The PDK used here is IHP SG13G2 with a modified .lib file: the timing, capacitance and power values were changed, while the .lef, .gds and wire RC files are unchanged. All results below are for the modified .lib, and differ from what the original PDK gives.

## config.mk

```make
export PLATFORM = ihp-sg13g2
export DESIGN_NAME = coproc_spi_dispatcher
export DESIGN_NICKNAME = d
export VERILOG_FILES = /design/src/rtl/coproc_pkg.sv /design/src/rtl/spi_master_shifter.sv /design/src/rtl/coproc_spi_dispatcher.sv
export SDC_FILE = /design/constraint.sdc
export NUM_CORES = 1
export LEC_CHECK = 0
export BUFFER_PORTS_ARGS = -buffer_cell sg13g2_buf_2
export CELL_PAD_IN_SITES_DETAIL_PLACEMENT = 1
export CELL_PAD_IN_SITES_GLOBAL_PLACEMENT = 1
export CORE_UTILIZATION = 45
export CTS_CLUSTER_SIZE = 7
export DETAILED_ROUTE_END_ITERATION = 8
export LIB_FILES = /design/modified/sg13g2_stdcell_typ_1p20V_25C.lib
export MAX_ROUTING_LAYER = Metal4
export PLACE_DENSITY_LB_ADDON = 0.05
export SLEW_MARGIN = 20
export SYNTH_ARGS = -nofsm -noshare
export SYNTH_HDL_FRONTEND = slang
export SYNTH_SLANG_ARGS = --single-unit
```

## constraint.sdc

```tcl
create_clock -name clock -period 5.1 [get_ports clock]
set_input_delay 0 -clock clock [delete_from_list [all_inputs] [get_ports clock]]
set_output_delay 0 -clock clock [all_outputs]
set_load 0.01 [all_outputs]
```

## src/rtl/coproc_pkg.sv

```systemverilog
// Shared types, frame geometry and opcode decode for the coprocessor SPI dispatcher.
package coproc_pkg;

    localparam int FRAME_W  = 72;
    localparam int RESULT_W = 32;
    localparam int BITCNT_W = 7;

    localparam logic [BITCNT_W-1:0] TX_BITS = 7'd72;
    localparam logic [BITCNT_W-1:0] RX_BITS = 7'd32;

    // Encoding doubles as the cs_n / miso bit index for the three real units.
    typedef enum logic [1:0] {
        UNIT_ALU = 2'd0,
        UNIT_MUL = 2'd1,
        UNIT_SHF = 2'd2,
        UNIT_ILL = 2'd3
    } unit_e;

    typedef enum logic [2:0] {
        ST_IDLE    = 3'd0,
        ST_SEND    = 3'd1,
        ST_WAIT    = 3'd2,
        ST_RECEIVE = 3'd3,
        ST_RESP    = 3'd4
    } state_e;

    function automatic unit_e decode_unit(input logic [3:0] opcode);
        unit_e unit;
        if (opcode <= 4'd5) begin
            unit = UNIT_ALU;
        end else if (opcode <= 4'd8) begin
            unit = UNIT_SHF;
        end else if (opcode == 4'd9) begin
            unit = UNIT_MUL;
        end else begin
            unit = UNIT_ILL;
        end
        return unit;
    endfunction

    function automatic logic [2:0] unit_cs_n(input unit_e unit);
        logic [2:0] cs;
        case (unit)
            UNIT_ALU: cs = 3'b110;
            UNIT_MUL: cs = 3'b101;
            UNIT_SHF: cs = 3'b011;
            default:  cs = 3'b111;
        endcase
        return cs;
    endfunction

endpackage

```

## src/rtl/spi_master_shifter.sv

```systemverilog
// Mode-0 SPI bit engine: runs one phase (72-bit transmit or 32-bit receive) per load pulse.
module spi_master_shifter
    import coproc_pkg::*;
#(
    parameter int CLK_DIV = 1
) (
    input  logic                clock,
    input  logic                reset,
    input  logic                i_load_tx,
    input  logic                i_load_rx,
    input  logic [FRAME_W-1:0]  i_frame,
    input  logic                i_miso,
    output logic                o_sclk,
    output logic                o_mosi,
    output logic                o_done,
    output logic [RESULT_W-1:0] o_rx_data
);

    localparam int DIV_W = (CLK_DIV > 1) ? $clog2(CLK_DIV) : 1;
    localparam logic [DIV_W-1:0] DIV_LAST = DIV_W'(CLK_DIV - 1);

    logic                r_active;
    logic                r_rx_mode;
    logic                r_sclk;
    logic                r_mosi;
    logic [DIV_W-1:0]    r_div;
    logic [BITCNT_W-1:0] r_bits;
    logic [FRAME_W-1:0]  r_tx;
    logic [RESULT_W-1:0] r_rx;

    logic w_tick;
    logic w_rise;
    logic w_fall;
    logic w_last;

    assign w_tick = r_active && (r_div == DIV_LAST);
    assign w_rise = w_tick && !r_sclk;
    assign w_fall = w_tick && r_sclk;
    // The falling edge that closes the final bit period ends the phase.
    assign w_last = w_fall && (r_bits == 7'd1);

    // Half-period divider, sclk toggling, transmit shifting and receive sampling.
    always_ff @(posedge clock) begin
        if (reset) begin
            r_active  <= 1'b0;
            r_rx_mode <= 1'b0;
            r_sclk    <= 1'b0;
            r_mosi    <= 1'b0;
            r_div     <= '0;
            r_bits    <= 7'd0;
            r_tx      <= '0;
            r_rx      <= '0;
        end else if (i_load_tx) begin
            r_active  <= 1'b1;
            r_rx_mode <= 1'b0;
            r_sclk    <= 1'b0;
            r_div     <= '0;
            r_bits    <= TX_BITS;
            r_tx      <= i_frame;
            r_mosi    <= i_frame[FRAME_W-1];
        end else if (i_load_rx) begin
            r_active  <= 1'b1;
            r_rx_mode <= 1'b1;
            r_sclk    <= 1'b0;
            r_div     <= '0;
            r_bits    <= RX_BITS;
            r_mosi    <= 1'b0;
            r_rx      <= '0;
        end else if (r_active) begin
            if (w_tick) begin
                r_div  <= '0;
                r_sclk <= !r_sclk;
                if (w_rise && r_rx_mode) begin
                    r_rx <= {r_rx[RESULT_W-2:0], i_miso};
                end
                if (w_fall) begin
                    r_bits <= r_bits - 7'd1;
                    if (w_last) begin
                        r_active <= 1'b0;
                        r_mosi   <= 1'b0;
                    end else if (!r_rx_mode) begin
                        r_mosi <= r_tx[FRAME_W-2];
                        r_tx   <= {r_tx[FRAME_W-2:0], 1'b0};
                    end
                end
            end else begin
                r_div <= r_div + DIV_W'(1);
            end
        end
    end

    assign o_sclk    = r_sclk;
    assign o_mosi    = r_mosi;
    assign o_done    = w_last;
    assign o_rx_data = r_rx;

endmodule

```

## src/rtl/coproc_spi_dispatcher.sv

```systemverilog
// Dispatches one opcode/operand request at a time over a shared SPI bus to the ALU,
// multiplier or barrel shifter and returns the 32-bit result with the request tag.
module coproc_spi_dispatcher
    import coproc_pkg::*;
#(
    parameter int CLK_DIV    = 1,
    parameter int TURNAROUND = 4
) (
    input  logic        clock,
    input  logic        reset,
    input  logic        req_valid,
    output logic        req_ready,
    input  logic [3:0]  req_opcode,
    input  logic [3:0]  req_rd,
    input  logic [31:0] req_a,
    input  logic [31:0] req_b,
    output logic        rsp_valid,
    input  logic        rsp_ready,
    output logic [31:0] rsp_result,
    output logic [3:0]  rsp_rd,
    output logic        rsp_error,
    output logic        busy,
    output logic        sclk,
    output logic        mosi,
    output logic [2:0]  cs_n,
    input  logic [2:0]  miso
);

    localparam int WAIT_CYC = TURNAROUND * 2 * CLK_DIV;

    state_e      r_state;
    unit_e       r_unit;
    logic [3:0]  r_rd;
    logic [15:0] r_wait;
    logic [2:0]  r_cs_n;
    logic        r_req_ready;
    logic        r_busy;
    logic        r_rsp_valid;
    logic [31:0] r_rsp_result;
    logic [3:0]  r_rsp_rd;
    logic        r_rsp_error;

    state_e      w_state_nxt;
    unit_e       w_dec_unit;
    unit_e       w_unit_sel;
    logic        w_load_tx;
    logic        w_load_rx;
    logic        w_miso;
    logic        w_done;
    logic        w_in_xfer;
    logic [31:0] w_rx_data;

    assign w_dec_unit = decode_unit(req_opcode);
    assign w_unit_sel = (r_state == ST_IDLE) ? w_dec_unit : r_unit;
    assign w_in_xfer  = (w_state_nxt == ST_SEND) || (w_state_nxt == ST_WAIT) ||
                        (w_state_nxt == ST_RECEIVE);

    // Route the addressed unit's data line into the shared receive path.
    always_comb begin
        case (r_unit)
            UNIT_ALU: w_miso = miso[0];
            UNIT_MUL: w_miso = miso[1];
            UNIT_SHF: w_miso = miso[2];
            default:  w_miso = 1'b0;
        endcase
    end

    // Next-state decode and phase-start pulses for the shifter.
    always_comb begin
        w_state_nxt = r_state;
        w_load_tx   = 1'b0;
        w_load_rx   = 1'b0;
        case (r_state)
            ST_IDLE: begin
                if (req_valid) begin
                    if (w_dec_unit == UNIT_ILL) begin
                        w_state_nxt = ST_RESP;
                    end else begin
                        w_state_nxt = ST_SEND;
                        w_load_tx   = 1'b1;
                    end
                end else begin
                    w_state_nxt = ST_IDLE;
                end
            end
            ST_SEND: begin
                if (w_done && (WAIT_CYC == 0)) begin
                    w_state_nxt = ST_RECEIVE;
                    w_load_rx   = 1'b1;
                end else if (w_done) begin
                    w_state_nxt = ST_WAIT;
                end else begin
                    w_state_nxt = ST_SEND;
                end
            end
            ST_WAIT: begin
                if (r_wait == 16'd0) begin
                    w_state_nxt = ST_RECEIVE;
                    w_load_rx   = 1'b1;
                end else begin
                    w_state_nxt = ST_WAIT;
                end
            end
            ST_RECEIVE: begin
                if (w_done) begin
                    w_state_nxt = ST_RESP;
                end else begin
                    w_state_nxt = ST_RECEIVE;
                end
            end
            ST_RESP: begin
                if (r_rsp_valid && rsp_ready) begin
                    w_state_nxt = ST_IDLE;
                end else begin
                    w_state_nxt = ST_RESP;
                end
            end
            default: w_state_nxt = ST_IDLE;
        endcase
    end

    // State register plus registered handshake, select and response outputs.
    always_ff @(posedge clock) begin
        if (reset) begin
            r_state      <= ST_IDLE;
            r_unit       <= UNIT_ALU;
            r_rd         <= 4'd0;
            r_wait       <= 16'd0;
            r_cs_n       <= 3'b111;
            r_req_ready  <= 1'b1;
            r_busy       <= 1'b0;
            r_rsp_valid  <= 1'b0;
            r_rsp_result <= 32'd0;
            r_rsp_rd     <= 4'd0;
            r_rsp_error  <= 1'b0;
        end else begin
            r_state     <= w_state_nxt;
            r_req_ready <= (w_state_nxt == ST_IDLE);
            r_busy      <= (w_state_nxt != ST_IDLE);
            r_cs_n      <= w_in_xfer ? unit_cs_n(w_unit_sel) : 3'b111;
            // Valid trails RESP entry by a cycle and drops on the handshake edge.
            r_rsp_valid <= (r_state == ST_RESP) && (w_state_nxt == ST_RESP);

            if ((r_state == ST_IDLE) && req_valid) begin
                r_unit <= w_dec_unit;
                r_rd   <= req_rd;
                if (w_dec_unit == UNIT_ILL) begin
                    r_rsp_result <= 32'd0;
                    r_rsp_rd     <= req_rd;
                    r_rsp_error  <= 1'b1;
                end
            end

            if ((r_state == ST_RECEIVE) && w_done) begin
                r_rsp_result <= w_rx_data;
                r_rsp_rd     <= r_rd;
                r_rsp_error  <= 1'b0;
            end

            if ((r_state == ST_SEND) && w_done) begin
                r_wait <= 16'(WAIT_CYC - 1);
            end else if ((r_state == ST_WAIT) && (r_wait != 16'd0)) begin
                r_wait <= r_wait - 16'd1;
            end
        end
    end

    spi_master_shifter #(
        .CLK_DIV (CLK_DIV)
    ) u_shifter (
        .clock     (clock),
        .reset     (reset),
        .i_load_tx (w_load_tx),
        .i_load_rx (w_load_rx),
        .i_frame   ({req_opcode, 4'b0000, req_a, req_b}),
        .i_miso    (w_miso),
        .o_sclk    (sclk),
        .o_mosi    (mosi),
        .o_done    (w_done),
        .o_rx_data (w_rx_data)
    );

    assign req_ready  = r_req_ready;
    assign busy       = r_busy;
    assign cs_n       = r_cs_n;
    assign rsp_valid  = r_rsp_valid;
    assign rsp_result = r_rsp_result;
    assign rsp_rd     = r_rsp_rd;
    assign rsp_error  = r_rsp_error;

endmodule

```

## ihp-sg13g2_excerpts/config.mk

```make
# Some lines of ihp-sg13g2/config.mk
# A value set with ?= is a default, which the design's own settings replace.
export DONT_USE_CELLS += \
sg13g2_lgcp_1 \
sg13g2_sighold \
sg13g2_slgcp_1 \
sg13g2_dfrbp_2
export IO_PLACER_V ?= Metal2
export IO_PLACER_H ?= Metal3
export MIN_ROUTING_LAYER    ?= Metal2
export MAX_ROUTING_LAYER    ?= Metal5
```

## ihp-sg13g2_excerpts/tech.lef

```lef
# Some lines of ihp-sg13g2/lef/sg13g2_tech.lef
LAYER Metal2
  TYPE ROUTING ;
  DIRECTION VERTICAL ;
  PITCH 0.48 ;
  WIDTH 0.20 ;
END Metal2
LAYER Metal3
  TYPE ROUTING ;
  DIRECTION HORIZONTAL ;
  PITCH 0.42 ;
  WIDTH 0.20 ;
END Metal3
LAYER Metal4
  TYPE ROUTING ;
  DIRECTION VERTICAL ;
  PITCH 0.48 ;
  WIDTH 0.20 ;
END Metal4
LAYER Metal5
  TYPE ROUTING ;
  DIRECTION HORIZONTAL ;
  PITCH 0.42 ;
  WIDTH 0.20 ;
END Metal5
# Some lines of ihp-sg13g2/lef/sg13g2_stdcell.lef
SITE CoreSite
  CLASS CORE ;
  SIZE 0.48 BY 3.78 ;
END CoreSite
```

## ihp-sg13g2_excerpts/setRC.tcl

```tcl
# Some lines of ihp-sg13g2/setRC.tcl
# Resistance in kohm and capacitance in pF, per um of wire. Final timing uses extracted values instead.
set_layer_rc -layer Metal2 -resistance 2.53519E-03 -capacitance 1.69121E-04
set_layer_rc -layer Metal3 -resistance 1.54329E-03 -capacitance 1.82832E-04
set_layer_rc -layer Metal4 -resistance 6.31424E-04 -capacitance 1.66454E-04
set_layer_rc -layer Metal5 -resistance 6.84051E-04 -capacitance 8.57431E-05
set_wire_rc -signal -resistance 2.07259E-03 -capacitance 1.73072E-04
set_wire_rc -clock -resistance 2.48603E-03 -capacitance 1.44812E-04
```

## ihp-sg13g2_excerpts/modified/cells.lib

```liberty
/* Modified .lib (not the original IHP SG13G2 values) */
/* An excerpt, not the whole library; the values are the modified ones that the flow read. It holds,
   for a selection of cell families, the type with the most instances after synthesis of the first
   run. Some cells of the worst setup path after layout of the first run are included. Some of that
   path's arcs have their delay table, with only the index points near the path's slews and loads.
   The other tables are samples, cut to their first index points. Other cells, attributes and tables
   are omitted. */
/* /design/modified/sg13g2_stdcell_typ_1p20V_25C.lib (modified) */
library (sg13g2_stdcell_typ_1p20V_25C) {
  delay_model : table_lookup;
  capacitive_load_unit (1,pf);
  leakage_power_unit : "1pW";
  time_unit : "1ns";
  voltage_unit : "1V";
  nom_voltage : 1.2;
  power_lut_template (POWER_7x7ds1) {
    variable_1 : input_transition_time;
    variable_2 : total_output_net_capacitance;
  }
  lu_table_template (TIMING_DELAY_7x7ds1) {
    variable_1 : input_net_transition;
    variable_2 : total_output_net_capacitance;
  }
  power_lut_template (passive_POWER_7x1ds1) {
    variable_1 : input_transition_time;
  }
  cell (sg13g2_a21oi_1) {
    area : 9.072;
    cell_leakage_power : 69.831;
    pin (Y) {
      direction : "output";
      function : "!((A1*A2)+B1)";
      timing () {
        related_pin : "A1";
        timing_sense : negative_unate;
        timing_type : combinational;
        cell_fall (TIMING_DELAY_7x7ds1) {
          index_1 ("0.0186, 0.0966, 0.174");
          index_2 ("0.001, 0.0234, 0.039");
          values ( \
            "0.0367231, 0.124878, 0.184422", \
            "0.0638283, 0.163947, 0.224029", \
            "0.0807857, 0.198309, 0.261734" \
          );
        }
      }
      internal_power () {
        related_pin : "B1";
        rise_power (POWER_7x7ds1) {
          index_1 ("0.0186, 0.0966");
          index_2 ("0.001, 0.0234");
          values ( \
            "0.00138901, 0.00166615", \
            "0.00135219, 0.00151201" \
          );
        }
      }
    }
    pin (A1) {
      direction : "input";
      capacitance : 0.00298378;
      rise_capacitance : 0.00295606;
      fall_capacitance : 0.0030115;
    }
    pin (A2) {
      direction : "input";
      capacitance : 0.003019;
      rise_capacitance : 0.00306486;
      fall_capacitance : 0.00297313;
    }
    pin (B1) {
      direction : "input";
      capacitance : 0.00284951;
      rise_capacitance : 0.00291931;
      fall_capacitance : 0.00277971;
    }
  }
  cell (sg13g2_and2_1) {
    area : 9.072;
    cell_leakage_power : 93.5748;
    pin (X) {
      direction : "output";
      function : "(A*B)";
      timing () {
        related_pin : "A";
        timing_sense : positive_unate;
        timing_type : combinational;
        cell_rise (TIMING_DELAY_7x7ds1) {
          index_1 ("0.0186, 0.0966, 0.174");
          index_2 ("0.001, 0.0234, 0.039");
          values ( \
            "0.0643086, 0.13103, 0.173421", \
            "0.0955326, 0.163198, 0.205516", \
            "0.116023, 0.184489, 0.227027" \
          );
        }
      }
    }
    pin (A) {
      direction : "input";
      capacitance : 0.00333075;
      rise_capacitance : 0.00333312;
      fall_capacitance : 0.00332837;
    }
    pin (B) {
      direction : "input";
      capacitance : 0.00332232;
      rise_capacitance : 0.00339224;
      fall_capacitance : 0.00325239;
    }
  }
  cell (sg13g2_buf_1) {
    area : 7.2576;
    cell_leakage_power : 80.5314;
    pin (X) {
      direction : "output";
      function : "A";
    }
    pin (A) {
      direction : "input";
      capacitance : 0.00235393;
      rise_capacitance : 0.00238444;
      fall_capacitance : 0.00232341;
    }
  }
  cell (sg13g2_buf_2) {
    area : 9.072;
    pin (X) {
      direction : "output";
      function : "A";
      timing () {
        related_pin : "A";
        timing_sense : positive_unate;
        timing_type : combinational;
        cell_fall (TIMING_DELAY_7x7ds1) {
          index_1 ("0.6408, 1.263, 2.5074");
          index_2 ("0.001, 0.0468, 0.078");
          values ( \
            "0.314579, 0.43733, 0.494311", \
            "0.400915, 0.546905, 0.606168", \
            "0.508013, 0.685688, 0.751663" \
          );
        }
      }
    }
    pin (A) {
      direction : "input";
      capacitance : 0.00272403;
      rise_capacitance : 0.00276952;
      fall_capacitance : 0.00267854;
    }
  }
  cell (sg13g2_dfrbpq_1) {
    area : 48.9888;
    cell_leakage_power : 602.409;
    pin (Q) {
      direction : "output";
      function : "IQ";
      timing () {
        related_pin : "CLK";
        timing_sense : non_unate;
        timing_type : rising_edge;
        cell_rise (TIMING_DELAY_7x7ds1) {
          index_1 ("0.0186, 0.0966, 0.174");
          index_2 ("0.001, 0.0234, 0.039");
          values ( \
            "0.223526, 0.316825, 0.378767", \
            "0.277253, 0.371374, 0.433482", \
            "0.313959, 0.407907, 0.47" \
          );
        }
      }
    }
    pin (CLK) {
      direction : "input";
      capacitance : 0.00335131;
      rise_capacitance : 0.00359291;
      fall_capacitance : 0.00306944;
      internal_power () {
        rise_power (passive_POWER_7x1ds1) {
          index_1 ("0.0186, 0.0966, 0.174");
          values ( \
            "0.0114887, 0.0110869, 0.0111144" \
          );
        }
      }
    }
    pin (D) {
      direction : "input";
      capacitance : 0.00171774;
      rise_capacitance : 0.00170553;
      fall_capacitance : 0.00172996;
    }
    pin (RESET_B) {
      direction : "input";
      capacitance : 0.00615486;
      rise_capacitance : 0.00616687;
      fall_capacitance : 0.00614484;
    }
    ff (IQ,IQN) {
      clear : "RESET_B'";
      clocked_on : "CLK";
      next_state : "D";
    }
  }
  cell (sg13g2_inv_1) {
    area : 5.4432;
    cell_leakage_power : 42.2121;
    pin (Y) {
      direction : "output";
      function : "!(A)";
      timing () {
        related_pin : "A";
        timing_sense : negative_unate;
        timing_type : combinational;
        cell_rise (TIMING_DELAY_7x7ds1) {
          index_1 ("0.0186, 0.0966");
          index_2 ("0.001, 0.0234");
          values ( \
            "0.0211816, 0.0874438", \
            "0.0410284, 0.1312" \
          );
        }
      }
    }
    pin (A) {
      direction : "input";
      capacitance : 0.00298215;
      rise_capacitance : 0.00303597;
      fall_capacitance : 0.00292834;
    }
  }
  cell (sg13g2_mux2_1) {
    area : 18.144;
    cell_leakage_power : 305.46;
    pin (X) {
      direction : "output";
      function : "(!S*A0)+(S*A1)";
      timing () {
        related_pin : "A0";
        timing_sense : positive_unate;
        timing_type : combinational;
        cell_rise (TIMING_DELAY_7x7ds1) {
          index_1 ("0.0186, 0.0966");
          index_2 ("0.001, 0.0234, 0.039");
          values ( \
            "0.129863, 0.245946, 0.318912", \
            "0.188239, 0.304869, 0.377993" \
          );
        }
      }
    }
    pin (A0) {
      direction : "input";
      capacitance : 0.00319763;
      rise_capacitance : 0.00324646;
      fall_capacitance : 0.00314879;
    }
    pin (A1) {
      direction : "input";
      capacitance : 0.0033173;
      rise_capacitance : 0.00336594;
      fall_capacitance : 0.00326867;
    }
    pin (S) {
      direction : "input";
      capacitance : 0.00580786;
      rise_capacitance : 0.00586108;
      fall_capacitance : 0.00575463;
    }
  }
  cell (sg13g2_nand2b_1) {
    area : 9.072;
    cell_leakage_power : 77.1708;
    pin (Y) {
      direction : "output";
      function : "!(!A_N*B)";
      internal_power () {
        related_pin : "B";
        rise_power (POWER_7x7ds1) {
          index_1 ("0.0186, 0.0966");
          index_2 ("0.001, 0.0234, 0.039");
          values ( \
            "0.00128336, 0.00137954, 0.00136309", \
            "0.00119248, 0.00129668, 0.00131186" \
          );
        }
      }
    }
    pin (A_N) {
      direction : "input";
      capacitance : 0.00219734;
      rise_capacitance : 0.00222666;
      fall_capacitance : 0.00216801;
    }
    pin (B) {
      direction : "input";
      capacitance : 0.00296486;
      rise_capacitance : 0.00308084;
      fall_capacitance : 0.0028489;
    }
  }
  cell (sg13g2_nand3_1) {
    area : 9.072;
    pin (Y) {
      direction : "output";
      function : "!(A*B*C)";
      timing () {
        related_pin : "C";
        timing_sense : negative_unate;
        timing_type : combinational;
        cell_rise (TIMING_DELAY_7x7ds1) {
          index_1 ("0.174, 0.3294");
          index_2 ("0.001, 0.0234");
          values ( \
            "0.130812, 0.289077", \
            "0.169382, 0.382132" \
          );
        }
      }
    }
    pin (A) {
      direction : "input";
      capacitance : 0.00282217;
      rise_capacitance : 0.00285743;
      fall_capacitance : 0.00278692;
    }
    pin (B) {
      direction : "input";
      capacitance : 0.0029493;
      rise_capacitance : 0.00305261;
      fall_capacitance : 0.00284599;
    }
    pin (C) {
      direction : "input";
      capacitance : 0.00291959;
      rise_capacitance : 0.00303825;
      fall_capacitance : 0.00280093;
    }
  }
  cell (sg13g2_nand3b_1) {
    area : 12.7008;
    pin (Y) {
      direction : "output";
      function : "!(!A_N*B*C)";
      timing () {
        related_pin : "C";
        timing_sense : negative_unate;
        timing_type : combinational;
        cell_fall (TIMING_DELAY_7x7ds1) {
          index_1 ("0.0966, 0.174");
          index_2 ("0.039, 0.0648, 0.108");
          values ( \
            "0.529099, 0.783809, 1.20965", \
            "0.574139, 0.829478, 1.25581" \
          );
        }
      }
    }
    pin (A_N) {
      direction : "input";
      capacitance : 0.00217811;
      rise_capacitance : 0.00220747;
      fall_capacitance : 0.00214874;
    }
    pin (B) {
      direction : "input";
      capacitance : 0.00291363;
      rise_capacitance : 0.00301721;
      fall_capacitance : 0.00281003;
    }
    pin (C) {
      direction : "input";
      capacitance : 0.00293004;
      rise_capacitance : 0.00304893;
      fall_capacitance : 0.00281116;
    }
  }
  cell (sg13g2_nor2_1) {
    area : 7.2576;
    cell_leakage_power : 77.9481;
    pin (Y) {
      direction : "output";
      function : "!(A+B)";
    }
    pin (A) {
      direction : "input";
      capacitance : 0.00349678;
      rise_capacitance : 0.00346401;
      fall_capacitance : 0.00352956;
    }
    pin (B) {
      direction : "input";
      capacitance : 0.00335692;
      rise_capacitance : 0.00344169;
      fall_capacitance : 0.00327214;
    }
  }
  cell (sg13g2_nor4_2) {
    area : 21.7728;
    pin (Y) {
      direction : "output";
      function : "!(A+B+C+D)";
      timing () {
        related_pin : "A";
        timing_sense : negative_unate;
        timing_type : combinational;
        cell_rise (TIMING_DELAY_7x7ds1) {
          index_1 ("0.3294, 0.6408, 1.263");
          index_2 ("0.001, 0.0468, 0.078");
          values ( \
            "0.283259, 0.750218, 1.04945", \
            "0.3256, 0.843078, 1.15186", \
            "0.364881, 0.984016, 1.31859" \
          );
        }
      }
    }
    pin (A) {
      direction : "input";
      capacitance : 0.00662271;
      rise_capacitance : 0.0065462;
      fall_capacitance : 0.00669921;
    }
    pin (B) {
      direction : "input";
      capacitance : 0.00657473;
      rise_capacitance : 0.00655478;
      fall_capacitance : 0.00659467;
    }
    pin (C) {
      direction : "input";
      capacitance : 0.00652287;
      rise_capacitance : 0.00655517;
      fall_capacitance : 0.00649057;
    }
    pin (D) {
      direction : "input";
      capacitance : 0.00636407;
      rise_capacitance : 0.00657648;
      fall_capacitance : 0.00615165;
    }
  }
  cell (sg13g2_o21ai_1) {
    area : 9.072;
    cell_leakage_power : 88.648;
    pin (Y) {
      direction : "output";
      function : "!((A1+A2)*B1)";
      timing () {
        related_pin : "A1";
        timing_sense : negative_unate;
        timing_type : combinational;
        cell_rise (TIMING_DELAY_7x7ds1) {
          index_1 ("0.0186, 0.0966, 0.174");
          index_2 ("0.001, 0.0234, 0.039");
          values ( \
            "0.0741941, 0.248226, 0.367392", \
            "0.105837, 0.284196, 0.403676", \
            "0.126411, 0.314979, 0.434897" \
          );
        }
      }
    }
    pin (A1) {
      direction : "input";
      capacitance : 0.00360756;
      rise_capacitance : 0.00370667;
      fall_capacitance : 0.00350844;
    }
    pin (A2) {
      direction : "input";
      capacitance : 0.00357444;
      rise_capacitance : 0.00377447;
      fall_capacitance : 0.00337442;
    }
    pin (B1) {
      direction : "input";
      capacitance : 0.0034343;
      rise_capacitance : 0.00353059;
      fall_capacitance : 0.00333801;
    }
  }
  cell (sg13g2_or2_1) {
    area : 9.072;
    cell_leakage_power : 103.406;
    pin (X) {
      direction : "output";
      function : "(A+B)";
      timing () {
        related_pin : "A";
        timing_sense : positive_unate;
        timing_type : combinational;
        cell_rise (TIMING_DELAY_7x7ds1) {
          index_1 ("0.0186, 0.0966, 0.174");
          index_2 ("0.001, 0.0234");
          values ( \
            "0.0636944, 0.138245", \
            "0.105689, 0.180832", \
            "0.132772, 0.208896" \
          );
        }
      }
    }
    pin (A) {
      direction : "input";
      capacitance : 0.00328344;
      rise_capacitance : 0.00327087;
      fall_capacitance : 0.00329599;
    }
    pin (B) {
      direction : "input";
      capacitance : 0.00305517;
      rise_capacitance : 0.00312412;
      fall_capacitance : 0.00298621;
    }
  }
  cell (sg13g2_tiehi) {
    area : 7.2576;
    cell_leakage_power : 73.1633;
    pin (L_HI) {
      direction : "output";
      function : "1";
    }
  }
  cell (sg13g2_xnor2_1) {
    area : 14.5152;
    cell_leakage_power : 140.232;
    pin (Y) {
      direction : "output";
      function : "!(A^B)";
      timing () {
        related_pin : "A";
        timing_sense : non_unate;
        timing_type : combinational;
        cell_rise (TIMING_DELAY_7x7ds1) {
          index_1 ("0.0186, 0.0966");
          index_2 ("0.001, 0.0234");
          values ( \
            "0.0718029, 0.246068", \
            "0.108158, 0.28853" \
          );
        }
      }
    }
    pin (A) {
      direction : "input";
      capacitance : 0.00663371;
      rise_capacitance : 0.00667288;
      fall_capacitance : 0.00659455;
    }
    pin (B) {
      direction : "input";
      capacitance : 0.00600421;
      rise_capacitance : 0.00602934;
      fall_capacitance : 0.00597907;
    }
  }
}
```

# results with the modified .lib
* After elaboration in Yosys (flattened, before gate mapping)
Index checks and enable logic that the tools add are counted.
** Operators by class
- Add/subtract/negate cells :: 3
- $lt $le $gt $ge :: 2
- Equality and inequality tests :: 19
- Multiplexer cells :: 56
- Bitwise gates (word level) :: 6
- Reduce and logical (&&, ||, !) cells :: 49
** Operators by type and width (number)
- $mux W71 :: 7
- $mux W32 :: 7
- $mux W7 :: 5
- $mux W1 :: 20
- $reduce_bool A2 Y1 :: 10
- $mux W3 :: 6
- $logic_not A16 Y1 :: 1
- $reduce_bool A16 Y1 :: 1
- $sub A16 B1 Y16 const B :: 1
- $pmux W3 S5 :: 1
- $eq A3 B2 Y1 const B :: 4
- $mux W4 :: 3
- $reduce_and A6 Y1 :: 2
- $reduce_bool A3 Y1 :: 4
- $logic_and A1 B1 Y1 :: 11
- $mux W2 :: 5
- $pmux W3 S3 :: 1
- $reduce_and A3 Y1 :: 3
- $reduce_and A4 Y1 :: 2
- $reduce_or A2 Y1 :: 4
- $eq A7 B1 Y1 const B :: 1
- $sub A7 B1 Y7 const B :: 1
- $eq A2 B2 Y1 const B :: 3
- $eq A3 B1 Y1 const B :: 2
- other kinds (16) :: 30
** Word-level totals
- Register bits after elaboration :: 183
- Input bits :: 79
- Output and inout port bits :: 45
- Logic and storage cells :: 158

* Longest topological paths before layout
Gate-level depths: netlist of the first run.
- Depth after elaboration :: 13
- Gate-level depth with buffers :: 10

* Hierarchy
Synthesis of the first run repeated with hierarchy kept, for this count alone.
** Unflattened totals
- Cells, all modules :: 1009
- Area, all modules :: 16475.4 µm²
** By module, submodules not included
- spi_master_shifter :: times used 1, cells each 701, area an instance 10881.0 µm²
- coproc_spi_dispatcher :: times used 1, cells each 308, area an instance 5594.4 µm²

* Worst setup path after synthesis of the first run
OpenSTA, ideal clock, no wires.
- Path kind :: register to register
- Start point :: register u_shifter.r_sclk, in the netlist u_shifter.o_sclk
- End point :: register r_state[2]
- Data arrival time :: 1.899 ns
- Data required time :: 4.927 ns
- Setup slack :: 3.028 ns
- Stages on the path, launching flop included :: 9
- Buffers on the path :: 3
- Clock period less this slack :: 2.072 ns
- Cells stage by stage :: dfrbpq_1 nand3b_1 buf_2 nor4_2 nand3_1 buf_4 buf_4 a21oi_1 or2_1
** On the way
- Longest elaborated chain between the ends :: 4
** Ends and longest elaborated chain
- from (decl) :: line spi_master_shifter.sv:24 : logic r_sclk;
- from (signal assigned) :: line spi_master_shifter.sv:72 : r_sclk <= !r_sclk;
- $logic_and A1 B1 Y1 :: line spi_master_shifter.sv:38 : assign w_fall = w_tick && r_sclk;
- $logic_and A1 B1 Y1 :: line spi_master_shifter.sv:40 : assign w_last = w_fall && (r_bits == 7'd1);
- $mux W3 :: line coproc_spi_dispatcher.sv:105 : if (w_done) begin
- $pmux W3 S5 :: line coproc_spi_dispatcher.sv:73 : case (r_state)
- to (signal assigned) :: line coproc_spi_dispatcher.sv:137 : r_state <= w_state_nxt;
- to (decl) :: line coproc_spi_dispatcher.sv:31 : state_e r_state;
Every way passes these cells.
A chain may end at the register's enable or synchronous reset.

* Worst setup path after layout of the first run
- Start point :: register u_shifter.r_sclk, in the netlist u_shifter.o_sclk
- End point :: register r_rsp_result[11], in the netlist rsp_result[11]
** On the way
- Longest elaborated chain between the ends :: 5
** Ends and longest elaborated chain
- $logic_and A1 B1 Y1 * :: line spi_master_shifter.sv:38
- $logic_and A1 B1 Y1 * :: line spi_master_shifter.sv:40
- $logic_and A1 B1 Y1 * :: line coproc_spi_dispatcher.sv:154 : if ((r_state == ST_RECEIVE) && w_done) begin
- $reduce_bool A2 Y1 (no line)
- $reduce_and A2 Y1 (no line)
- to (signal assigned) :: line coproc_spi_dispatcher.sv:155 : r_rsp_result <= w_rx_data;
- to (decl) :: line coproc_spi_dispatcher.sv:39 : logic [31:0] r_rsp_result;
Mark *: on every way between the ends. The rest lies on a longest branch, timed or not.

* The excerpt's cells in the synthesized netlist of the first run
** Cells by type
- dfrbpq_1 :: number 183, area of all instances 8965.0 µm²
- a21oi_1 :: number 126, area of all instances 1143.1 µm²
- nand2b_1 :: number 76, area of all instances 689.5 µm²
- inv_1 :: number 74, area of all instances 402.8 µm²
- buf_1 :: number 40, area of all instances 290.3 µm²
- nand3_1 :: number 39, area of all instances 353.8 µm²
- and2_1 :: number 35, area of all instances 317.5 µm²
- nor2_1 :: number 32, area of all instances 232.2 µm²
- o21ai_1 :: number 24, area of all instances 217.7 µm²
- buf_2 :: number 23, area of all instances 208.7 µm²
- mux2_1 :: number 7, area of all instances 127.0 µm²
- nand3b_1 :: number 7, area of all instances 88.9 µm²
- or2_1 :: number 7, area of all instances 63.5 µm²
- xnor2_1 :: number 6, area of all instances 87.1 µm²
- nor4_2 :: number 2, area of all instances 43.5 µm²
- tiehi :: number 1, area of all instances 7.3 µm²
- types not in the excerpt (16) :: number 238, area of all instances 2754.2 µm²
- total :: number 920, area of all instances 15992.0 µm²

* Cell delays on the worst setup path of the routed design of the first run
With extracted wires. A load is pins plus wire; the timer also models wire resistance, so a delay can differ from the table's value at that load.
** Start of the path
- Path kind :: register to register
- Clock arrival at the launching flip-flop :: 0.6499 ns
** Arc by arc
- dfrbpq_1 :: arc CLK -> Q, transitions rise -> rise, input wire delay 0.0000 ns, slew at the input 0.0492 ns, load capacitance 0.0221 pF, arc delay 0.3329 ns
- nand3b_1 :: arc C -> Y, transitions rise -> fall, input wire delay 0.0002 ns, slew at the input 0.1385 ns, load capacitance 0.0410 pF, arc delay 0.5722 ns
- nor4_2 :: arc A -> Y, transitions fall -> rise, input wire delay 0.0011 ns, slew at the input 0.5830 ns, load capacitance 0.0328 pF, arc delay 0.6704 ns
- nand3_1 :: arc B -> Y, transitions rise -> fall, input wire delay 0.0009 ns, slew at the input 0.5676 ns, load capacitance 0.0403 pF, arc delay 0.8230 ns
- buf_2 :: arc A -> X, transitions fall -> fall, input wire delay 0.0010 ns, slew at the input 0.6612 ns, load capacitance 0.0553 pF, arc delay 0.4560 ns
- buf_1 :: arc A -> X, transitions fall -> fall, input wire delay 0.0011 ns, slew at the input 0.1647 ns, load capacitance 0.0343 pF, arc delay 0.2907 ns
- nand3_1 :: arc C -> Y, transitions fall -> rise, input wire delay 0.0008 ns, slew at the input 0.1769 ns, load capacitance 0.0040 pF, arc delay 0.1525 ns
- a21oi_1 :: arc A1 -> Y, transitions rise -> fall, input wire delay 0.0000 ns, slew at the input 0.1078 ns, load capacitance 0.0039 pF, arc delay 0.0794 ns
** End of the path
- Data arrival time :: 4.0322 ns
- Data required time :: 5.5703 ns
- Setup slack :: 1.5382 ns

# results with the modified .lib
==> key figures, run 1 <==
CTS
  – H-tree depth: 5
  – Clk buf depth: 3
  – CTS root buf: buf_8
  – Clk slew on worst S/H paths: around 0.050 ns
  – PostCTS Resize Cnt: 0
  – Clk Latency, worst-skew pair: approximately 0.65 ns
  – Number of buffers created by CTS: between 40 and 50
  – CTS Sinks: about 180
  – CTS tree: done

Floorplanning
  – Num ports: 124
  – Die width: 224 µm
  – Die ar.: 50000 µm²
  – Area of the core: approximately 35000 µm²
  – Taps Inserted: 0
  – DIE HEIGHT: 224 µm
  – Starting Density: 0.459
  – Row Count: ~50

Detailed routing
  – Drt drc: 0
  – Iter 0 DRT Violations: ~380
  – Via count: about 7500
  – Post-DRT Antenna Nets: 0
  – Vias per inst: roughly 5.4
  – Drt wl/cell: around 24 µm
  – DR pass1 iterations: 4
  – Routed WL: roughly 34 mm

Logic synthesis
  – Top cells by area, synth: dfrbpq_1, a21oi_1, a221oi_1
  – Synth top area share: 0.561
  – Synth warn: 1
  – Post-synth cell types: 32
  – Yosys reg bits: roughly 180
  – Dominant cell type by area after synthesis: dfrbpq_1
  – Post-synthesis sequential area ratio: 0.561
  – Cell area after synthesis: between 15000 and 20000 µm²
  – Synthesized area per cell: roughly 17 µm²
  – Syn Inst Count: 920

STA
  – Max Clk Rate: ~0.28 GHz
  – Max_slew headroom: 0.574
  – Setup TNS: 0 ns
  – Final-report setup violation count: 0
  – Endpoints failing hold: 0
  – Period minus WS final: ~3.6 ns
  – Slew Limit Fails: 0
  – Max-fanout violation count: 1
  – RSZ-0062 raised after global routing: no
  – Least-Margin Pin Slew: approximately 1.1 ns
  – Clock skew: 0.0111 ns
  – Tcrit/Tclk final: 0.698

Worst setup path
  – Worst EP required: between 5 and 6 ns
  – Crit Path Max Fanout: 8
  – Crit path kind: register to register
  – Top delay family on crit path: simple AND/OR/NAND/NOR gates
  – Max incr delay on CP: roughly 0.82 ns
  – Crit-path most repeated cell: nand3_1
  – Critical path's slowest cell: nand3_1
  – Crit path DAT: slightly above 4 ns
  – Cell Chain, Critical Path: nand3b_1 -> nor4_2 -> nand3_1 -> buf_2 -> buf_1 -> nand3_1 -> a21oi_1
  – Setup crit end kind: register
  – Crit path launch type: register
  – Bufs and invs on worst path: 2

Final layout
  – Layout Cells excl Fill: 1385
  – Flip-flop and latch area: approximately 9000 µm²
  – Final #Nets: roughly 1500
  – Layout fillers: 2264
  – Antenna diodes: 0
  – Share of cells above drive strength 1: 0.136
  – Multi-input logic area: about 5900 µm²
  – Layout area overhead: 33.8%
  – Most frequent cells in the layout: dfrbpq_1, tiehi, a21oi_1, buf_2, buf_1

Status
  – Status: complete, but fails checks
  – Violated checks: fanout limit

GRT
  – Antenna violations before repair: 0
  – Tot GR Track Use: 0.125
  – Vias in the first global route: 8412
  – Largest net degree at the start of global routing: 17
  – GR Overflow Total: 0
  – First-pass GRT wire length: 54.4 mm

Placement
  – Port buffer count: between 100 and 150
  – Placed insts: roughly 1200
  – HPWL after DPL: about 24 mm
  – Final GP Congestion: 0.610

Power
  – Leak: ~950 nW
  – Power Density: roughly 180 nW/µm²
  – Maximum vdd drop: about 2.3 mV

Job
  – Max Cap Viol: 0

Hold path
  – Hold WC Path Type: primary input to register
-- kinds of logic after synthesis --
logic type	synth area share
DFF	0.561
muxes	0.00794
other	0.000454
AOI/OAI and AO/OA	0.177
buffers and inverters	0.0688
xor gates and xnor gates	0.00726
and+or+nand+nor	0.178
-- sequential cells by signal, summed over array words and instances (netlist names), 2 cells and up --
name,flops
cs_n,3
r_rd,4
r_state,3
r_unit,2
r_wait,16
rsp_rd,4
rsp_result,32
u_shifter.o_rx_data,32
u_shifter.r_bits,7
u_shifter.r_tx,71
-- worst paths after layout --
check | cells after the start | slack [ns] | to | start
min reg2reg | 2 | 0.42 | r_wait[5] | r_wait[5]
min | 5 | 0.09 | u_shifter.o_rx_data[0] | miso[0]
max reg2reg | 7 | 1.54 | rsp_result[11] | u_shifter.o_sclk
max | 7 | 1.54 | rsp_result[11] | u_shifter.o_sclk
-- worst reg2reg max path: cells and delay by family, from the launching register on --
family | cells | stage delay, ns
AOI/OAI and AO/OA | 1 | 0.08
buffers and inverters | 2 | 0.75
and+or+nand+nor | 4 | 2.21
DFF | 1 | 0.33
-- per-layer routing --
metal / track usage / share of wire / routed length (µm)
Metal5: - / 0 / 0
Metal4: 0.000957 / 0.013 / 448
Metal3: 0.128 / 0.40 / 13300
Metal2: 0.244 / 0.59 / 19900
-- through the flow --
stage	cell area [µm²]	total power, mW	worst slack [ns]	hold slack [ns]	util
global placement	18400	2.32	1.64	0.240	0.529
global route	21400	3.87	1.23	0.0782	0.614
floorplan	17300	2.25	3.03	0.132	-
finish	21400	3.75	1.54	0.0892	0.614
detailed placement	18400	2.32	1.60	0.240	0.529
CTS	21400	3.77	1.55	0.0513	0.614
-- synthesized netlist by cell type --
library cell / number
buf_4: 12
buf_2: 23
o21ai_1: 24
nand4_1: 5
and3_1: 4
xor2_1: 2
or2_1: 7
dfrbpq_1: 183
xnor2_1: 6
buf_1: 40
and2_1: 35
a21oi_1: 126
nor2_1: 32
a21o_1: 34
nor4_2: 2
nand3b_1: 7
or3_1: 4
a221oi_1: 70
buf_8: 1
and4_1: 2
nor3_1: 15
or4_1: 6
nand2b_1: 76
tiehi: 1
nand3_1: 39
a22oi_1: 2
nor4_1: 7
nor3_2: 2
nor2b_1: 10
inv_1: 74
nand2_1: 62
mux2_1: 7
-- report_power, final --
| part | internal [mW] | switching, mW |
|---|---|---|
| clock network | 0.924 | 0.495 |
| registers | 2.09 | 0.0235 |
| logic | 0.0916 | 0.127 |
-- repair_timing --
action                    in CTS  in global routing
hold buffers                  81                  0
hold endpoints to repair      98                  0
setup buffers                  0                  0
-- layout make-up --
cell class              count  share of cell area
clock buffers              58              0.0764
repair buffers            301               0.147
tie cells                 183              0.0621
inverters                  74              0.0188
flip-flops and latches    183               0.419
multi-input cells         586               0.277
(Power assumes the default switching activity.)
==> run 2: changes to the inputs <==
CORE_UTILIZATION = 42   (was 45)
clock period = 2.9 ns   (was 5.1 ns; I/O delays follow)
# results with the modified .lib
==> run 2 against run 1 <==
  * The run still ends with fanout limit unresolved
  * Sequential share of layout area fell by 0.58 points
  * Register-to-register slack got worse by 1.3 ns
  * Via count rose by 0.72%
  * Highest routed layer unchanged
  * Combinational power rose by 81%
  * Sequential cell count did not move
  * Sequential power rose by 76%
  * Critical path depth did not move
  * Clock-buffer cell count did not move
  * Largest power group unchanged
==> key figures, run 2 (synthesis results as in run 1) <==
Placement
  – Placed insts: 1270
  – Port buffer count: approximately 120
  – HPWL after DPL: 25.2 mm
  – Pre-CTS WS: around 0.24 ns
  – Area post-placement: around 19000 µm²
  – Final GP Congestion: 0.608

Final layout
  – Final Util: 0.579
  – Layout Cells excl Fill: 1409
  – Antenna diodes: 0
  – Final #Nets: 1481
  – Most frequent cells in the layout: dfrbpq_1, tiehi, buf_2
  – Largest register FFs: a little over 70
  – Layout area overhead: 35.7%
  – Share of cells above drive strength 1: 0.154
  – Final Instance Area: approximately 22000 µm²
  – Reg with most FFs: u_shifter.r_tx

CTS
  – CTS tree: done
  – CTS Sinks: around 180
  – Clk Latency, worst-skew pair: ~0.65 ns
  – Number of buffers created by CTS: 49
  – PostCTS Resize Cnt: 0
  – Clk buf depth: 3
  – H-tree depth: 5
  – CTS root buf: buf_8
  – Clk slew on worst S/H paths: approximately 0.050 ns

GRT
  – Tot GR Track Use: 0.121
  – Antenna violations before repair: 0
  – GR Overflow Total: 0
  – First-pass GRT wire length: between 50 and 60 mm
  – Largest net degree at the start of global routing: 17
  – Vias in the first global route: between 8000 and 9000

Detailed routing
  – DR pass1 iterations: 4
  – Vias per inst: around 5.4
  – Via count: between 7000 and 8000
  – Drt drc: 0
  – Post-DRT Antenna Nets: 0
  – Iter 0 DRT Violations: ~410
  – Routed WL: around 34 mm
  – Drt wl/cell: approximately 24 µm

STA
  – Tcrit/Tclk final: 0.904
  – Final-report setup violation count: 0
  – Setup TNS: 0 ns
  – Setup WS post-layout: 0.278 ns
  – Max-fanout violation count: 1
  – Clock skew: 0.00872 ns
  – Slew Limit Fails: 0
  – Endpoints failing hold: 0
  – Hold_ws: roughly 0.052 ns
  – Least-Margin Pin Slew: roughly 0.85 ns
  – Period minus WS final: ~2.6 ns
  – Max Clk Rate: approximately 0.38 GHz
  – Max_slew headroom: 0.662

Worst setup path
  – Crit path DAT: 3.07 ns
  – Worst EP required: ~3.4 ns
  – Max incr delay on CP: roughly 0.49 ns
  – Cell Chain, Critical Path: or4_1 -> nor4_1 -> a221oi_1 -> buf_4 -> buf_2 -> nand2b_1 -> a221oi_1
  – Crit Path Max Fanout: 8
  – Setup crit end kind: register
  – Crit path launch type: register
  – Crit path kind: register to register
  – Crit-path most repeated cell: a221oi_1
  – Critical path's slowest cell: a221oi_1

Status
  – Violated checks: fanout limit
  – Status: complete, but fails checks

Floorplanning
  – DIE HEIGHT: 230 µm
  – Die ar.: around 53000 µm²
  – Num ports: 124
  – Die width: between 200 and 250 µm
  – Area of the core: approximately 37000 µm²
  – Taps Inserted: 0
  – Row Count: 51
  – Starting Density: 0.427

Power
  – Power Density: 305 nW/µm²
  – Leak: 1130 nW
  – Maximum vdd drop: approximately 15 mV
  – Overall Power: 6.61 mW

Job
  – Max Cap Viol: 0

Hold path
  – Hold WC Path Type: primary input to register
[run 2: worst max-delay path: cells and delay by family (launching register included)]
family	cells	cell delay [ns]
DFF	1	0.33
AOI/OAI and AO/OA	2	0.62
and+or+nand+nor	3	0.95
buffers and inverters	2	0.52
[run 2: cell type report]
cell class,instances,area (µm²)
Inverter,74,403
Timing Repair Buffer,325,3450
Sequential cell,183,8960
Fill cell,2461,15800
Multi-Input combinational cell,586,5920
Tie cell,183,1330
Clock buffer,58,1630
[run 2: path summary, 6_finish.rpt]
kind,startpoint,end,slack [ns],depth (start not counted)
worst min register to register,u_shifter.o_rx_data[31],u_shifter.o_rx_data[31],0.42,1
worst max register to register,r_wait[11],u_shifter.r_tx[59],0.28,7
worst min-delay path,miso[1],u_shifter.o_rx_data[0],0.05,5
worst max-delay path,r_wait[11],u_shifter.r_tx[59],0.28,7
[run 2: layer usage]
metal / global-route usage / vias to the layer above / routed length (µm)
Metal1: - / 4136 / -
Metal2: 0.232 / 3388 / 20000
Metal3: 0.127 / 62 / 13500
Metal4: 0.00239 / 0 / 598
Metal5: - / - / 0
[run 2: timing repair]
action,in CTS,in global routing
hold buffers,79,0
endpoints found under the setup margin,0,13
endpoints found under the hold margin,95,0
setup buffers,0,2
[run 2: power by group]
| group | internal, mW | switching [mW] | total [mW] |
|---|---|---|---|
| combinational | 0.168 | 0.228 | 0.396 |
| sequential | 3.68 | 0.0415 | 3.72 |
| clock | 1.62 | 0.875 | 2.50 |
==> run 3: changes to the inputs <==
--- a/config.mk
+++ b/config.mk
@@ -9,5 +9,5 @@
 export CELL_PAD_IN_SITES_DETAIL_PLACEMENT = 1
 export CELL_PAD_IN_SITES_GLOBAL_PLACEMENT = 1
-export CORE_UTILIZATION = 42
+export CORE_UTILIZATION = 24
 export CTS_CLUSTER_SIZE = 7
 export DETAILED_ROUTE_END_ITERATION = 8
==> constraint.sdc (replaced) <==
create_clock -name clock -period 2.9 [get_ports clock]
set_input_delay 0.435 -clock clock [delete_from_list [all_inputs] [get_ports clock]]
set_output_delay 0.435 -clock clock [all_outputs]
set_load 0.01 [all_outputs]
# results with the modified .lib
==> run 3 against run 2 <==
  * The run still ends with fanout limit unresolved
  * Register-to-register slack gained 0.03 ns
  * Wire length grew 6.6%
  * Sequential power is essentially flat
  * Clock skew grew 0.0023 ns
  * Critical endpoint is now u_shifter.r_tx[27]
  * Largest power group unchanged
==> key figures, run 3 (synthesis results as in run 1) <==
Status
  – Status: complete, but fails checks
  – Violated checks: fanout limit

Worst setup path
  – Crit path launch type: register
  – Crit Path Max Fanout: 8
  – Setup crit end kind: register
  – Crit path DAT: slightly above 3 ns
  – Max incr delay on CP: 0.37 ns
  – Cell Chain, Critical Path: nor3_2 -> buf_1 -> and3_1 -> buf_8 -> buf_2 -> buf_1 -> buf_1 -> a21oi_1 -> a221oi_1
  – Worst EP required: roughly 3.4 ns
  – Critical path's slowest cell: dfrbpq_1
  – Crit path kind: register to register
  – Crit-path most repeated cell: buf_1

Final layout
  – Share of cells above drive strength 1: 0.148
  – Layout area overhead: 34.0%
  – Final #Nets: 1468
  – Final Util: 0.328
  – Antenna diodes: 0
  – Largest register FFs: about 70
  – Most frequent cells in the layout: dfrbpq_1, tiehi, buf_2
  – Reg with most FFs: u_shifter.r_tx

GRT
  – Largest net degree at the start of global routing: 17
  – Antenna violations before repair: 0
  – Tot GR Track Use: 0.0780
  – First-pass GRT wire length: about 56 mm
  – GR Overflow Total: 0
  – Vias in the first global route: between 8000 and 9000

Placement
  – Final GP Congestion: between 0.5 and 0.6
  – HPWL after DPL: approximately 28 mm
  – Port buffer count: around 120

Job
  – Max Cap Viol: 0

STA
  – RSZ-0062 raised after global routing: no
  – Max-fanout violation count: 1
  – Setup TNS: 0 ns
  – Clock skew: 0.0111 ns
  – Least-Margin Pin Slew: 0.705 ns
  – Max Clk Rate: slightly below 0.4 GHz
  – Max_slew headroom: 0.719
  – Final-report setup violation count: 0
  – Tcrit/Tclk final: 0.893
  – Period minus WS final: around 2.6 ns
  – Endpoints failing hold: 0
  – Slew Limit Fails: 0

Floorplanning
  – Die width: ~290 µm
  – Row Count: 67
  – Num ports: between 100 and 150
  – Area of the core: 65300 µm²
  – Starting Density: 0.245
  – DIE HEIGHT: just under 300 µm
  – Die ar.: around 86000 µm²
  – Taps Inserted: 0

Power
  – Leak: 3360 nW
  – Maximum vdd drop: 5.82 mV
  – Power Density: approximately 310 nW/µm²

Detailed routing
  – Routed WL: ~36 mm
  – Drt wl/cell: around 26 µm
  – Vias per inst: ~5.3
  – Post-DRT Antenna Nets: 0
  – DR pass1 iterations: 7
  – Via count: 7353
  – Iter 0 DRT Violations: 324
  – Drt drc: 0

CTS
  – CTS tree: done
  – CTS root buf: buf_8
  – Number of buffers created by CTS: 49
  – Clk slew on worst S/H paths: about 0.050 ns
  – Clk Latency, worst-skew pair: 0.67 ns
  – H-tree depth: 5
  – PostCTS Resize Cnt: 0
  – Clk buf depth: 3
  – Post-CTS setup buffers: 0
  – CTS Sinks: roughly 180

Hold path
  – Hold WC Path Type: primary input to register
-- run 3: cell types whose count changed in the layout (fill, tap and decap cells not counted), sizes merged --
cell / before / now
dlygate4sd3: 79 / 66
-- run 3: area by class of cell --
class	count	area (µm²)
fillers	4642	43800
flip-flops and latches	183	8960
multi-input cells	586	5920
repair buffers	312	3180
clock buffers	58	1630
tie cells	183	1330
inverters	74	403
-- run 3: layer usage --
layer | share of wire | routed length (µm) | global-route usage
Metal5 | 0 | 0 | -
Metal3 | 0.45 | 16200 | 0.0953
Metal2 | 0.55 | 20100 | 0.134
Metal4 | 0.00025 | 9 | 0
-- run 3: what timing repair did --
action | 4_1_cts | 5_1_grt
hold buffers | 63 | 3
endpoints found under the hold margin | 63 | 3
setup endpoints to repair | 0 | 0
-- run 3: power breakdown --
group	switching (mW)	internal, mW	total, mW
combinational	0.223	0.157	0.381
sequential	0.0413	3.67	3.72
clock	0.912	1.63	2.54
-- run 3: final timing paths --
kind                            from                      end  slack (ns)  depth (start not counted)
max                       r_state[0]       u_shifter.r_tx[27]        0.31                          9
min                         req_b[0]        u_shifter.r_tx[0]        0.04                          3
max reg2reg               r_state[0]       u_shifter.r_tx[27]        0.31                          9
min reg2reg  u_shifter.o_rx_data[31]  u_shifter.o_rx_data[31]        0.41                          1
-- run 3: worst max-delay path: cells and delay by family, from the launching register on --
kind / cells / cell delay, ns
compound gates: 2 / 0.21
buf+inv: 5 / 1.22
flops: 1 / 0.37
simple gates: 2 / 0.58
-- run 3: per-stage QoR --
| stage | power, mW | instances | hold slack, ns | area [µm²] | setup slack (ns) |
|---|---|---|---|---|---|
| 4_1_cts | 6.72 | 1393 | 0.000278 | 21400 | 0.250 |
| 3_5_place_dp | 4.11 | 1272 | 0.392 | 18700 | 0.291 |
| 6_report | 6.64 | 1396 | 0.0419 | 21400 | 0.309 |
| 3_3_place_gp | 4.11 | 1271 | 0.398 | 18700 | 0.395 |
| 5_1_grt | 6.90 | 1396 | 0.00113 | 21400 | 0.0657 |
| 2_1_floorplan | 3.96 | 1102 | 0.373 | 17300 | 0.828 |
